--- src/rtl/shift_add_sequencer.sv ---
`default_nettype none
// ============================================================================
//  Module      : shift_add_sequencer
//  Description : Moore control FSM for the micro multiplier datapath. Runs
//                one shift-and-add multiplication per accepted start request.
//                It drives every datapath control line and samples the
//                multiplier LSB (flag) to decide whether each iteration adds.
//  Revision    : 1.0 - initial release
// ----------------------------------------------------------------------------
//  Parameters
//    WIDTH  operand width and number of iterations (>= 2)
//    CNT_W  iteration counter width (2**CNT_W > WIDTH)
//  Ports
//    sys_clk, sys_rst      clock (rising edge) / async active-high reset
//    start, abort          request a multiply / cancel back to IDLE
//    flag                  current multiplier LSB from the datapath
//    busy, done            handshake: busy outside IDLE, done one-cycle pulse
//    state_dbg             current state encoding
//    enA, enB, enDPO       operand / output register load enables
//    ABsel                 advance the shifted-multiplicand path
//    sr_c1, sr_c0, enSR    shift-register mode and enable
//    SRsel                 shift-register load source (0 = A, 1 = B)
//    alu_c2..alu_c0        ALU op (000 pass ACC, 001 ACC + multiplicand)
//    enACC, clrACC         accumulator load / synchronous clear
// ============================================================================
module shift_add_sequencer #(
    parameter int WIDTH = 4,
    parameter int CNT_W = 3
) (
    input  logic       sys_clk,
    input  logic       sys_rst,
    input  logic       start,
    input  logic       abort,
    input  logic       flag,
    output logic       busy,
    output logic       done,
    output logic [2:0] state_dbg,
    output logic       enA,
    output logic       enB,
    output logic       enDPO,
    output logic       ABsel,
    output logic       sr_c1,
    output logic       sr_c0,
    output logic       enSR,
    output logic       SRsel,
    output logic       alu_c2,
    output logic       alu_c1,
    output logic       alu_c0,
    output logic       enACC,
    output logic       clrACC
);

    localparam logic [2:0] c_IDLE  = 3'd0;
    localparam logic [2:0] c_LOAD  = 3'd1;
    localparam logic [2:0] c_SRLD  = 3'd2;
    localparam logic [2:0] c_EVAL  = 3'd3;
    localparam logic [2:0] c_SHIFT = 3'd4;
    localparam logic [2:0] c_OUT   = 3'd5;
    localparam logic [2:0] c_DONE  = 3'd6;

    localparam logic [CNT_W-1:0] c_LAST = CNT_W'(WIDTH - 1);

    logic [2:0]       r_state;
    logic [CNT_W-1:0] r_cnt;

    // Next-state and iteration counter. Abort outranks every other
    // transition once an operation is in flight; in IDLE it is ignored.
    always_ff @(posedge sys_clk or posedge sys_rst) begin
        if (sys_rst) begin
            r_state <= c_IDLE;
            r_cnt   <= '0;
        end else if (abort && (r_state != c_IDLE)) begin
            r_state <= c_IDLE;
            r_cnt   <= '0;
        end else begin
            case (r_state)
                c_IDLE: begin
                    if (start) begin
                        r_state <= c_LOAD;
                    end
                end
                c_LOAD: begin
                    r_state <= c_SRLD;
                end
                c_SRLD: begin
                    r_cnt   <= '0;
                    r_state <= c_EVAL;
                end
                c_EVAL: begin
                    r_state <= c_SHIFT;
                end
                c_SHIFT: begin
                    // The exit test bounds the counter, so it never wraps.
                    if (r_cnt == c_LAST) begin
                        r_state <= c_OUT;
                    end else begin
                        r_cnt   <= r_cnt + CNT_W'(1);
                        r_state <= c_EVAL;
                    end
                end
                c_OUT: begin
                    r_state <= c_DONE;
                end
                c_DONE: begin
                    r_state <= c_IDLE;
                end
                default: begin
                    // Encoding 7 is unreachable; recover to IDLE.
                    r_state <= c_IDLE;
                    r_cnt   <= '0;
                end
            endcase
        end
    end

    // Output decode of the state register; flag only matters in EVAL.
    always_comb begin
        busy      = (r_state != c_IDLE);
        done      = 1'b0;
        state_dbg = r_state;
        enA       = 1'b0;
        enB       = 1'b0;
        enDPO     = 1'b0;
        ABsel     = 1'b0;
        sr_c1     = 1'b0;
        sr_c0     = 1'b0;
        enSR      = 1'b0;
        SRsel     = 1'b0;
        alu_c2    = 1'b0;
        alu_c1    = 1'b0;
        alu_c0    = 1'b0;
        enACC     = 1'b0;
        clrACC    = 1'b0;
        case (r_state)
            c_LOAD: begin
                enA    = 1'b1;
                enB    = 1'b1;
                clrACC = 1'b1;
            end
            c_SRLD: begin
                // Parallel-load the multiplier (operand A) into the shifter.
                enSR  = 1'b1;
                sr_c1 = 1'b1;
                sr_c0 = 1'b1;
                SRsel = 1'b0;
            end
            c_EVAL: begin
                alu_c0 = 1'b1;
                enACC  = flag;
            end
            c_SHIFT: begin
                enSR  = 1'b1;
                sr_c0 = 1'b1;
                ABsel = 1'b1;
            end
            c_OUT: begin
                enDPO = 1'b1;
            end
            c_DONE: begin
                done = 1'b1;
            end
            default: begin
            end
        endcase
    end

endmodule
`default_nettype wire

--- config.mk ---
export PLATFORM = asap7
export DESIGN_NAME = shift_add_sequencer
export DESIGN_NICKNAME = d
export VERILOG_FILES = /design/src/rtl/shift_add_sequencer.sv
export SDC_FILE = /design/constraint.sdc
export NUM_CORES = 1
export LEC_CHECK = 0
export BUFFER_PORTS_ARGS = -buffer_cell BUFx2_ASAP7_75t_R
export CORE_AREA = 1 1 5.1 5.3
export CORNER = TC
export CTS_CLUSTER_DIAMETER = 25
export DETAILED_ROUTE_END_ITERATION = 8
export DIE_AREA = 0 0 6.1 6.3
export GPL_ROUTABILITY_DRIVEN = 0
export PLACE_DENSITY = 0.76
export SLEW_MARGIN = 0
export SYNTH_ARGS = -nofsm -noshare
export SYNTH_HDL_FRONTEND = slang
export SYNTH_SLANG_ARGS = --single-unit
--- constraint.sdc ---
# times in ps, capacitances in fF
create_clock -name sys_clk -period 280 [get_ports sys_clk]
set_input_delay 42 -clock sys_clk [delete_from_list [all_inputs] [get_ports sys_clk]]
set_output_delay 42 -clock sys_clk [all_outputs]
set_load 5 [all_outputs]
==> results summary, run 1 <==
The combinational share of power is 0.746. The number of buffers created by CTS is 3. The fmax is 3660 MHz. The core area came out at 16.4 sq um. The synthesized area divided by synthesized cell count is 0.124 sq um. The signal arrival time at the worst endpoint came out at 231 ps. The sequential cell area in the final layout is 2.27 sq um. The length in cells of the worst reg-to-reg path is 5. The biggest fanout along the worst timing path is 6. The run finished with clean final reports. The number of sinks on the clock net is 6. The source of the worst register-to-register timing path is state_dbg[2]. Using the TritonRoute via totals, the vias-per-cell ratio works out to roughly 5.3.

The relative slew slack is 0.835. Input and output buffers added on the ports amount to 19. The effective utilization at floorplan is 0.460. The final cell utilization of the core is 0.612. The proportion of power drawn by flip-flops and latches came out at 0.156. The fraction of power consumed by the clock network is 0.098. The footprint of the multi-input gates came out at between 3 and 4 sq um. The total of warnings raised by yosys is 1. Summing every instance area after synthesis gives 7.55 sq um. The detailed-route wire length is 159 microns. The worst setup path is captured at an output port. The total global-route track usage is 0.0553. Across all hold checks on the routed design, the worst slack comes to around 14 ps.

The via total after detailed routing came out at 616. Summed over all nets, the switching power comes to approximately 110 uW. The data required time of the worst path came out at 238 ps. The hold buffer count at CTS came out at 0. In this run the worst hold path is classified as input pin to asynchronous set/reset pin. At the pin with the least slew margin, the transition time is approximately 53 ps. In this run the critical register-to-register path is captured at r_cnt[0]. The number of nets in the final layout came out at 94. The final-layout fill cell count came out at 101.

The detailed-routing iteration count for the pre-antenna-repair pass is 2. The height of the die came out at 6.30 microns. The share of the cycle needed by the critical path after routing is 0.975. The netlist uses 27 different library cells. The number of antenna diodes came out at 0.

The number of endpoints failing setup at the final stage is 0. On the final layout, the worst clock skew is 1.93 ps. 23 I/O pins were placed. The CTS tree is built. The hold violation total from the final report came out at 0. The cell sitting at the root of the clock tree is a BUFx2.

The count of final max-slew check failures was 0. The wire length of the first global-routing pass is 263 microns. The largest buffer count on any clock path came out at 2. The fraction of final layout cells sized beyond drive strength 1 is 0.483. The clock latency of the later-clocked register in the worst-skew pair is 36 ps. The H-tree level count came out at 1. The die is 6.10 microns wide. The die covers roughly 38 sq um.

The number of standard cells after synthesis is 61. STA classifies the critical path startpoint as a flip-flop. In this run the power density over the cells is slightly above 20000 nW/um^2. The maximum VDD drop is 4.33 mV. The startpoint-to-endpoint class of the critical path is flip-flop to output port.

The sequential cell area fraction in the yosys report is 0.301. For this block, the initial DRC count from the detailed router was 6. The number of global-route vias before repair came out at 576. The average wire length per cell after detail routing came out at 1.36 microns. The fraction of power spent switching nets came out at 0.529. The static leakage power is a little under 0.008 uW. The register bit total from synthesis is 6.

The row count is 15. The count of antenna-violating nets left after detailed routing is 0. For flop-to-flop paths, the worst setup slack is around 60 ps. The largest net degree at the start of global routing came out at 10. After routing the design area is around 10 sq um. The clock input transition at the sequential cells of the worst setup and hold paths is 14 ps. The cell internal power dissipation is 98.2 uW. The total cell area at the placement stage is 9.59 sq um. Detailed placement ended at an HPWL of 122 microns. After detailed routing, the number of remaining DRC violations is 0.

The total grt overflow came out at 0. The area growth from synthesis to layout is 33.0%. The worst path in the final design needs a cycle of 273 ps, including I/O delays and setup. The number of max-capacitance violations reported is 0.
==> logic make-up (layout without fill, tap and decap cells) <==
| group | after synthesis | after routing | synth area share |
|---|---|---|---|
| AOI/OAI and AO/OA | 13 | 13 | 0.197 |
| buffers and inverters | 16 | 35 | 0.172 |
| DFF | 6 | 6 | 0.301 |
| other | 2 | 9 | 0.0116 |
| and+or+nand+nor | 24 | 24 | 0.319 |
==> placed cells by master (no fill, tap or decap), types with 2 or more instances in the layout <==
cell type,synthesis,final
AND3x1,8,8
AO21x1,5,5
AOI21x1,2,2
BUFx2,6,22
BUFx3,0,5
DFFASRHQNx1,6,6
INVx1,4,4
NAND2x1,2,2
NOR2x1,5,5
OR2x2,3,3
TIEHIx1,1,6
TIELOx1,1,3
==> through the flow <==
step	worst slack (ps)	instances	TNS [ps]	total power, uW
finish	6.96	117	0	209
global route	-0.303	117	-0.506	216
CTS	2.55	116	0	207
detailed placement	35.8	112	0	181
global placement	38.4	112	0	180
floorplan	10.5	68	0	158
==> how the worst max path moves through the flow <==
stage                       from  endpoint  slack (ps)  cells past startpoint
global placement    state_dbg[0]     sr_c0          38                      5
floorplan           state_dbg[2]     sr_c0          11                      6
global route        state_dbg[0]     sr_c0        -0.3                      6
finish              state_dbg[0]     sr_c0           7                      6
detailed placement  state_dbg[0]     sr_c0          36                      5
CTS                 state_dbg[1]     sr_c0           3                      4
==> cell usage after synthesis <==
| library cell | n | area, sq um |
|---|---|---|
| BUFx6f | 3 | 0.437 |
| INVx2 | 1 | 0.0583 |
| AOI21x1 | 2 | 0.233 |
| OR3x1 | 1 | 0.0875 |
| AO221x1 | 1 | 0.146 |
| TIELOx1 | 1 | 0.0437 |
| AND5x1 | 1 | 0.117 |
| NAND2x2 | 1 | 0.146 |
| NAND2x1 | 2 | 0.175 |
| AND2x2 | 1 | 0.0875 |
| AO21x1 | 5 | 0.437 |
| AO21x2 | 1 | 0.102 |
| INVx1 | 4 | 0.175 |
| AND3x1 | 8 | 0.700 |
| INVx4 | 1 | 0.0875 |
| OA211x2 | 1 | 0.117 |
| OR3x2 | 1 | 0.102 |
| INVx5 | 1 | 0.102 |
| DFFASRHQNx1 | 6 | 2.27 |
| OA21x2 | 1 | 0.102 |
| NAND3x2 | 1 | 0.292 |
| OR2x2 | 3 | 0.262 |
| AO211x2 | 1 | 0.233 |
| TIEHIx1 | 1 | 0.0437 |
| NOR2x1 | 5 | 0.437 |
| AO32x1 | 1 | 0.117 |
| BUFx2 | 6 | 0.437 |
==> layer usage <==
metal  up-vias  track usage  routed length (microns)
M1         240            -                        -
M2         302        0.110                       51
M3          55        0.102                       77
M4          19       0.0195                       16
M5           0       0.0413                       14
M6           0            0                        0
M7           -            0                        0
==> worst max-delay path, cell delays in order (launching register included) <==
cell	delay (ps)
DFFASRHQNx1	58
BUFx6f	23
INVx5	9
OR3x2	42
INVx2	12
OR2x2	21
BUFx2	27
==> registers in the layout, indices dropped and copies added, names as in the netlist <==
| register | flops |
|---|---|
| state_dbg | 3 |
| r_cnt | 3 |
==> final cells by class <==
cell class / count / area share
tie: 9 / 0.0392
timing repair buffer: 25 / 0.196
tap: 30 / 0.0871
inverter: 7 / 0.0421
clock buffer: 3 / 0.0218
multi-input combinational: 37 / 0.388
sequential: 6 / 0.226
==> power groups by stage <==
stage	Clock, uW	Sequential (uW)	Combinational, uW
after global placement	0	38.0	142
after global routing	21.8	33.1	161
after detailed placement	0	38.4	142
final	20.3	32.5	156
after CTS	20.6	33.9	152
after floorplan	0	30.1	128
==> what timing repair did <==
action	CTS	global route
gates cloned	0	0
setup buffers	1	1
pin swaps	0	1
setup endpoints to repair	2	4
gates resized for setup	0	0
(Power assumes the default switching activity.)
==> run 2, diff against run 1 <==
--- a/config.mk
+++ b/config.mk
@@ -5,7 +5,7 @@
 export SDC_FILE = /design/constraint.sdc
 export NUM_CORES = 1
 export LEC_CHECK = 0
-export BUFFER_PORTS_ARGS = -buffer_cell BUFx2_ASAP7_75t_R
+export BUFFER_PORTS_ARGS = -buffer_cell BUFx4_ASAP7_75t_R
 export CORE_AREA = 1 1 5.1 5.3
 export CORNER = TC
 export CTS_CLUSTER_DIAMETER = 25
==> constraint.sdc (replaced) <==
# times in ps, capacitances in fF
create_clock -name sys_clk -period 280 [get_ports sys_clk]
set_input_delay 42 -clock sys_clk [delete_from_list [all_inputs] [get_ports sys_clk]]
set_output_delay 42 -clock sys_clk [all_outputs]
set_load 10 [all_outputs]
==> run 2 against run 1 <==
Effect of this change: worst hold slack better by 7.7 ps; largest cell class unchanged; critical path depth fell by 2; power grew 32%; combinational power grew 43%; routed wire length is 9.4% higher; critical endpoint is now enA; sequential power barely moved; cell area is 8.7% higher; critical path type unchanged.
==> results summary, run 2 (synthesized netlist as in run 1, its figures left out) <==
The critical path is of the flip-flop to output port type. The number of buffers created by CTS is 3 (unchanged). The number of sinks on the clock net is 6 (unchanged). The wire length of the first global-routing pass came out at 277 microns (+5.3%).

The minimum setup slack in the final design came out at 1.12 ps (-5.84 ps). In this run the worst hold path is classified as input pin to asynchronous set/reset pin. The count of antenna-violating nets left after detailed routing came to 0 (unchanged). The biggest fanout along the worst timing path came to 8 (+2).

The net switching power was 157 uW (+43%). The setup slack after placement is 27.8 ps (-8.06 ps). The hold violation total from the final report came out at 0 (unchanged).

Setup repair after global routing could not meet its margin everywhere. The height of the die is 6.30 microns (unchanged). The post-synthesis to final-layout area growth came out at 44.6%.

The static leakage power came to 0.0100 uW (+26%). The post-route cell area came to 10.9 sq um (+8.7%). The worst hold slack across all endpoints is 21.4 ps (+7.66 ps).

The library cell used most frequently in the layout, excluding fill and tap cells, is BUFx4. The number of top-level pins was 23 (unchanged). The total grt overflow is 0 (unchanged). The number of max-capacitance violations reported came out at 0 (unchanged). The full die area is 38.4 sq um (unchanged). The fmax came out at 3590 MHz (-2.1%). The total cell area at the placement stage is 10.3 sq um (+7.0%). The count of final max-slew check failures is 0 (unchanged). The number of nets in the final layout is 96 (+2.1%).

The core area was 16.4 sq um (unchanged). The signal arrival time at the worst endpoint is 237 ps (+6 ps). The count of input and output buffers was 19 (unchanged). The clock latency of the later-clocked register in the worst-skew pair is 36 ps (about the same). The maximum VDD drop is 6.63 mV (+53%).

The power density over the cells came to 25300 nW/um^2 (+22%). The clock input transition at the sequential cells of the worst setup and hold paths is 14 ps (about the same). The vias per cell came to 5.43 (+3.1%).

The final cell utilization of the core is 0.666 (+0.0533). The H-tree level count was 1 (unchanged). The half-perimeter wire length of the detailed placement result is 131 microns (+7.6%). STA classifies the critical path endpoint as an output port. The largest buffer count on any clock path is 2 (unchanged). In the layout the commonest cells are BUFx4, AND3x1, BUFx3.

The DRC marker count from the first detailed-route iteration was 3 (-3). The detailed-route wire length is 174 microns (+9.4%). The measured slew at the worst slew-check pin is 52.6 ps (-0.312 ps).

The data required time of the worst path came out at 238 ps (about the same). The total global-route track usage is 0.0586 (+0.00330). The number of antenna diodes came out at 0 (unchanged). The via total after detailed routing is 646 (+4.9%). The number of global-route vias before repair came out at 610 (+5.9%).

The share of the cycle needed by the critical path after routing was 0.996 (+0.0209). The row count was 15 (unchanged). The detailed-routing iteration count for the pre-antenna-repair pass is 2 (unchanged). The DRC violation count after routing is 0 (unchanged). The clock skew came out at 1.77 ps (-0.156 ps). The proportion of power drawn by flip-flops and latches came out at 0.117 (-0.039). The fraction of power consumed by the clock network is 0.074 (-0.024). The flow ran to the end, and the final reports show no timing, DRC or antenna violations. The largest net degree at the start of global routing came out at 9 (-1). The cell internal power dissipation came out at 118 uW (+21%). The clock period minus worst slack is 279 ps (+5.84 ps). The worst setup path is launched from a flip-flop. The fraction of final layout cells sized beyond drive strength 1 is 0.494 (+0.0116).

The average wire length per cell after detail routing came to 1.46 microns (+7.6%). The die width is 6.10 microns (unchanged). The combinational share of power came out at 0.809 (+0.063). The fraction of power spent switching nets came out at 0.571 (+0.0417). The number of endpoints failing setup at the final stage is 0 (unchanged). In this run the clock root is driven by a BUFx2. The relative slew slack is 0.836 (+0.000975). TritonCTS built the clock tree. The effective utilization at floorplan was 0.460 (unchanged).
[run 2: cell count changes in the layout (fill, tap and decap cells not counted)]
cell and change:
INVx4 +1, OR2x2 -1, BUFx2 -19, BUFx3 +2, INVx2 -1, OR2x6 +1
BUFx4 +17, BUFx4f +2
[run 2: area by class of cell]
type | instances | area, sq um
Tie cell | 9 | 0.394
Timing Repair Buffer | 27 | 2.73
Fill cell | 98 | 5.48
Inverter | 7 | 0.452
Clock buffer | 3 | 0.219
Multi-Input combinational cell | 37 | 3.98
Sequential cell | 6 | 2.27
Tap cell | 30 | 0.875
[run 2: routing by layer]
layer  GRT usage  wire [microns]  vias up
M1             -               -      244
M2         0.126              58      330
M3         0.104              85       56
M4        0.0298              21       16
M5        0.0305               9        0
M6             0               0        0
M7             0               0        -
[run 2: repair_timing]
action                                  CTS  global route
hold buffers                              0             0
pin swaps                                 1             1
resized for setup                         0             2
cloned                                    0             0
setup buffers                             2             2
endpoints found under the setup margin    4             5
[run 2: stage by stage]
stage / total power (uW) / instances / TNS (ps)
after floorplan: 208 / 68 / 0
after global placement: 243 / 112 / 0
after detailed placement: 243 / 112 / 0
after CTS: 270 / 117 / 0
after global routing: 284 / 119 / -12.8
final: 276 / 119 / 0
[run 2: power by group through the flow]
stage | Clock [uW] | Combinational (uW) | Sequential (uW)
global placement | 0 | 206 | 36.7
CTS | 20.6 | 217 | 32.1
floorplan | 0 | 177 | 30.1
global route | 21.8 | 229 | 32.5
finish | 20.5 | 223 | 32.3
detailed placement | 0 | 206 | 36.8
[run 2: critical path, cell delays in order, from the launching register on]
cell and delay (ps):
DFFASRHQNx1 71, BUFx3 28, BUFx3 28, AND3x1 34
BUFx4 38
[run 2: final timing paths]
path | from | slack, ps | end | cells after the start
min in group sys_clk | abort | 27 | state_dbg[1] | 2
max reg2reg | state_dbg[2] | 39 | r_cnt[0] | 6
max in group asynchronous | sys_rst | 245 | state_dbg[1] | 2
min reg2reg | r_cnt[2] | 88 | r_cnt[2] | 2
max | state_dbg[2] | 1 | enA | 4
min | sys_rst | 21 | r_cnt[2] | 2
==> run 3, diff against run 2 <==
==> constraint.sdc (replaced) <==
# times in ps, capacitances in fF
create_clock -name sys_clk -period 280 [get_ports sys_clk]
set_input_delay 42 -clock sys_clk [delete_from_list [all_inputs] [get_ports sys_clk]]
set_output_delay 42 -clock sys_clk [all_outputs]
set_load 5 [all_outputs]
==> run 3 against run 2 <==
Effect of this change: count of clock-buffer cells in the layout is the same; via count up 0.77%; sequential power grew 2%; worst hold slack better by 1.8 ps; first-iteration DRC count rose to 3.3 times the previous value; core utilization decreased by 0.71 points; largest power group unchanged.
==> results summary, run 3 (synthesized netlist as in run 1, its figures left out) <==
The length of routed wiring on M2 came out at 55 microns (-5.2%). The measured slew at the worst slew-check pin is 54.2 ps (+1.65 ps). STA classifies the critical path endpoint as an output port. The number of antenna diodes is 0 (unchanged).

The count of final max-slew check failures came to 0 (unchanged). The static leakage power came out at 0.00970 uW (-3.2%). The largest buffer count on any clock path came out at 2 (unchanged). The clock period minus worst slack came out at 274 ps (-4.42 ps). The core area is 16.4 sq um (unchanged). The sequential cell area in the final layout came out at 2.27 sq um (unchanged).

The height of the die is 6.30 microns (unchanged). The number of max-capacitance violations reported came out at 0 (unchanged). The wire length of the first global-routing pass was 258 microns (-6.9%). The number of top-level pins came out at 23 (unchanged).

Setup repair after global routing left no endpoint under its margin. The setup slack of the worst register-to-register path came to 60 ps (+20 ps). The routed length on M4 came to 17 microns (-19%). The largest net degree at the start of global routing is 10 (+1). The count of input and output buffers is 19 (unchanged). The class of the tightest hold or removal check is input pin to asynchronous set/reset pin.

The maximum VDD drop came out at 4.28 mV (-35%). The number of endpoints failing setup at the final stage came to 0 (unchanged). The fmax is 3640 MHz (+1.6%). The critical path is of the flip-flop to output port type. The library cell used as clock root buffer is BUFx2. The number of sinks on the clock net came out at 6 (unchanged). The hold violation total from the final report came out at 0 (unchanged). The biggest fanout along the worst timing path is 6 (-2).

The detailed-route wire length is 159 microns (-8.6%). The hold buffer count at CTS is 0 (unchanged). The instance count after placement with tap cells included is 112 (unchanged). The total global-route track usage came to 0.0530 (-0.00561). TritonCTS built the clock tree.

The post-synthesis to final-layout area growth came out at 43.1%. The row count is 15 (unchanged). The share of the cycle needed by the critical path after routing came to 0.980 (-0.0158). The run finished with clean final reports. The final-layout fill cell count came to 93 (-5.1%). The M3 wire length came out at 73 microns (-14%). The clock latency of the later-clocked register in the worst-skew pair came out at 36 ps (about the same). The via total after detailed routing is 651 (+0.77%).

The die width is 6.10 microns (unchanged). The library cells used most frequently in the layout, excluding fill and tap cells, are BUFx4, AND3x1, BUFx3, DFFASRHQNx1, TIEHIx1. The fraction of final layout cells sized beyond drive strength 1 is 0.494 (unchanged). The DRC violation count after routing is 0 (unchanged). The power density over the cells is 21000 nW/um^2 (-17%).

The number of cells in the finished layout apart from fillers came out at 119 (unchanged). The H-tree level count came out at 1 (unchanged). The signal arrival time at the worst endpoint came out at 232 ps (-4 ps).

The count of antenna-violating nets left after detailed routing is 0 (unchanged). The worst hold slack across all endpoints came out at 23.3 ps (+1.84 ps). The average wire length per cell after detail routing is 1.34 microns (-8.6%). The total grt overflow came out at 0 (unchanged). The DRC marker count from the first detailed-route iteration is 10 (+7). The library cell used most frequently in the layout, excluding fill and tap cells, is BUFx4. The summed negative setup slack over all endpoints is 0 ps (unchanged). The number of nets in the final layout came out at 96 (unchanged). The full die area came out at 38.4 sq um (unchanged). The data required time of the worst path came out at 238 ps (about the same). The detailed-routing iteration count for the pre-antenna-repair pass was 2 (unchanged).

The footprint of the multi-input gates came to 3.89 sq um (-2.2%). The clock skew is 1.70 ps (-0.0744 ps). The half-perimeter wire length of the detailed placement result came to 126 microns (-3.8%).

The number of global-route vias before repair came out at 583 (-4.4%). The number of buffers created by CTS came out at 3 (unchanged). The clock input transition at the sequential cells of the worst setup and hold paths is 13 ps (about the same). The relative slew slack came out at 0.831 (-0.00516). The effective utilization at floorplan was 0.460 (unchanged). The worst setup path is launched from a flip-flop.

The vias per cell came out at 5.47 (+0.77%).
==> run 3: cell count changes in the layout (fill, tap and decap cells not counted) <==
cell / before / now
OR2x6: 1 / 0
BUFx4f: 2 / 1
INVx4: 2 / 1
INVx2: 0 / 1
BUFx3: 7 / 6
OR2x2: 2 / 3
BUFx4: 17 / 19
==> run 3: worst max-delay path, stage by stage (launching register included) <==
cell	delay, ps
DFFASRHQNx1	59
BUFx6f	25
INVx5	9
OR3x2	40
INVx2	11
OR2x2	21
BUFx4	29
==> run 3: layout make-up <==
cell class,instances,share of cell area
tie cells,9,0.0364
multi-input cells,37,0.360
inverters,7,0.0391
clock buffers,3,0.0202
well taps,30,0.0810
flip-flops and latches,6,0.211
repair buffers,27,0.252
==> run 3: worst paths after layout <==
check,from,end,depth (start not counted)
hold reg to reg,r_cnt[2],r_cnt[2],2
setup reg to reg,state_dbg[0],r_cnt[0],6
hold / removal,sys_rst,r_cnt[2],2
setup / recovery,state_dbg[0],enSR,6
max in group asynchronous,sys_rst,state_dbg[1],2
min in group sys_clk,abort,state_dbg[1],2
==> run 3: layer usage <==
metal  vias to the layer above  track usage  share of wire
M1                         244            -              -
M2                         338        0.118           0.35
M3                          52       0.0895           0.46
M4                          17       0.0161           0.11
M5                           0       0.0403          0.082
M6                           0            0              0
M7                           -            0              0
==> run 3: timing repair <==
item	CTS	global route
setup buffers	1	3
setup endpoints to repair	2	3
pin swaps	0	1
resized for setup	0	1
==> run 3: where the power goes <==
group / total, uW / switching [uW] / internal (uW)
logic: 174 / 95.5 / 78.7
clock network: 19.8 / 8.97 / 10.9
registers: 32.9 / 6.71 / 26.2
==> run 3: stage by stage <==
step | area, sq um | utilization | power [uW] | setup WS (ps)
after floorplan | 7.86 | - | 158 | 10.5
after detailed placement | 10.1 | 0.619 | 195 | 27.9
final | 10.8 | 0.659 | 227 | 5.55
after CTS | 10.5 | 0.641 | 220 | 1.56
after global placement | 10.1 | 0.619 | 194 | 31.5
after global routing | 10.8 | 0.659 | 234 | 1.08
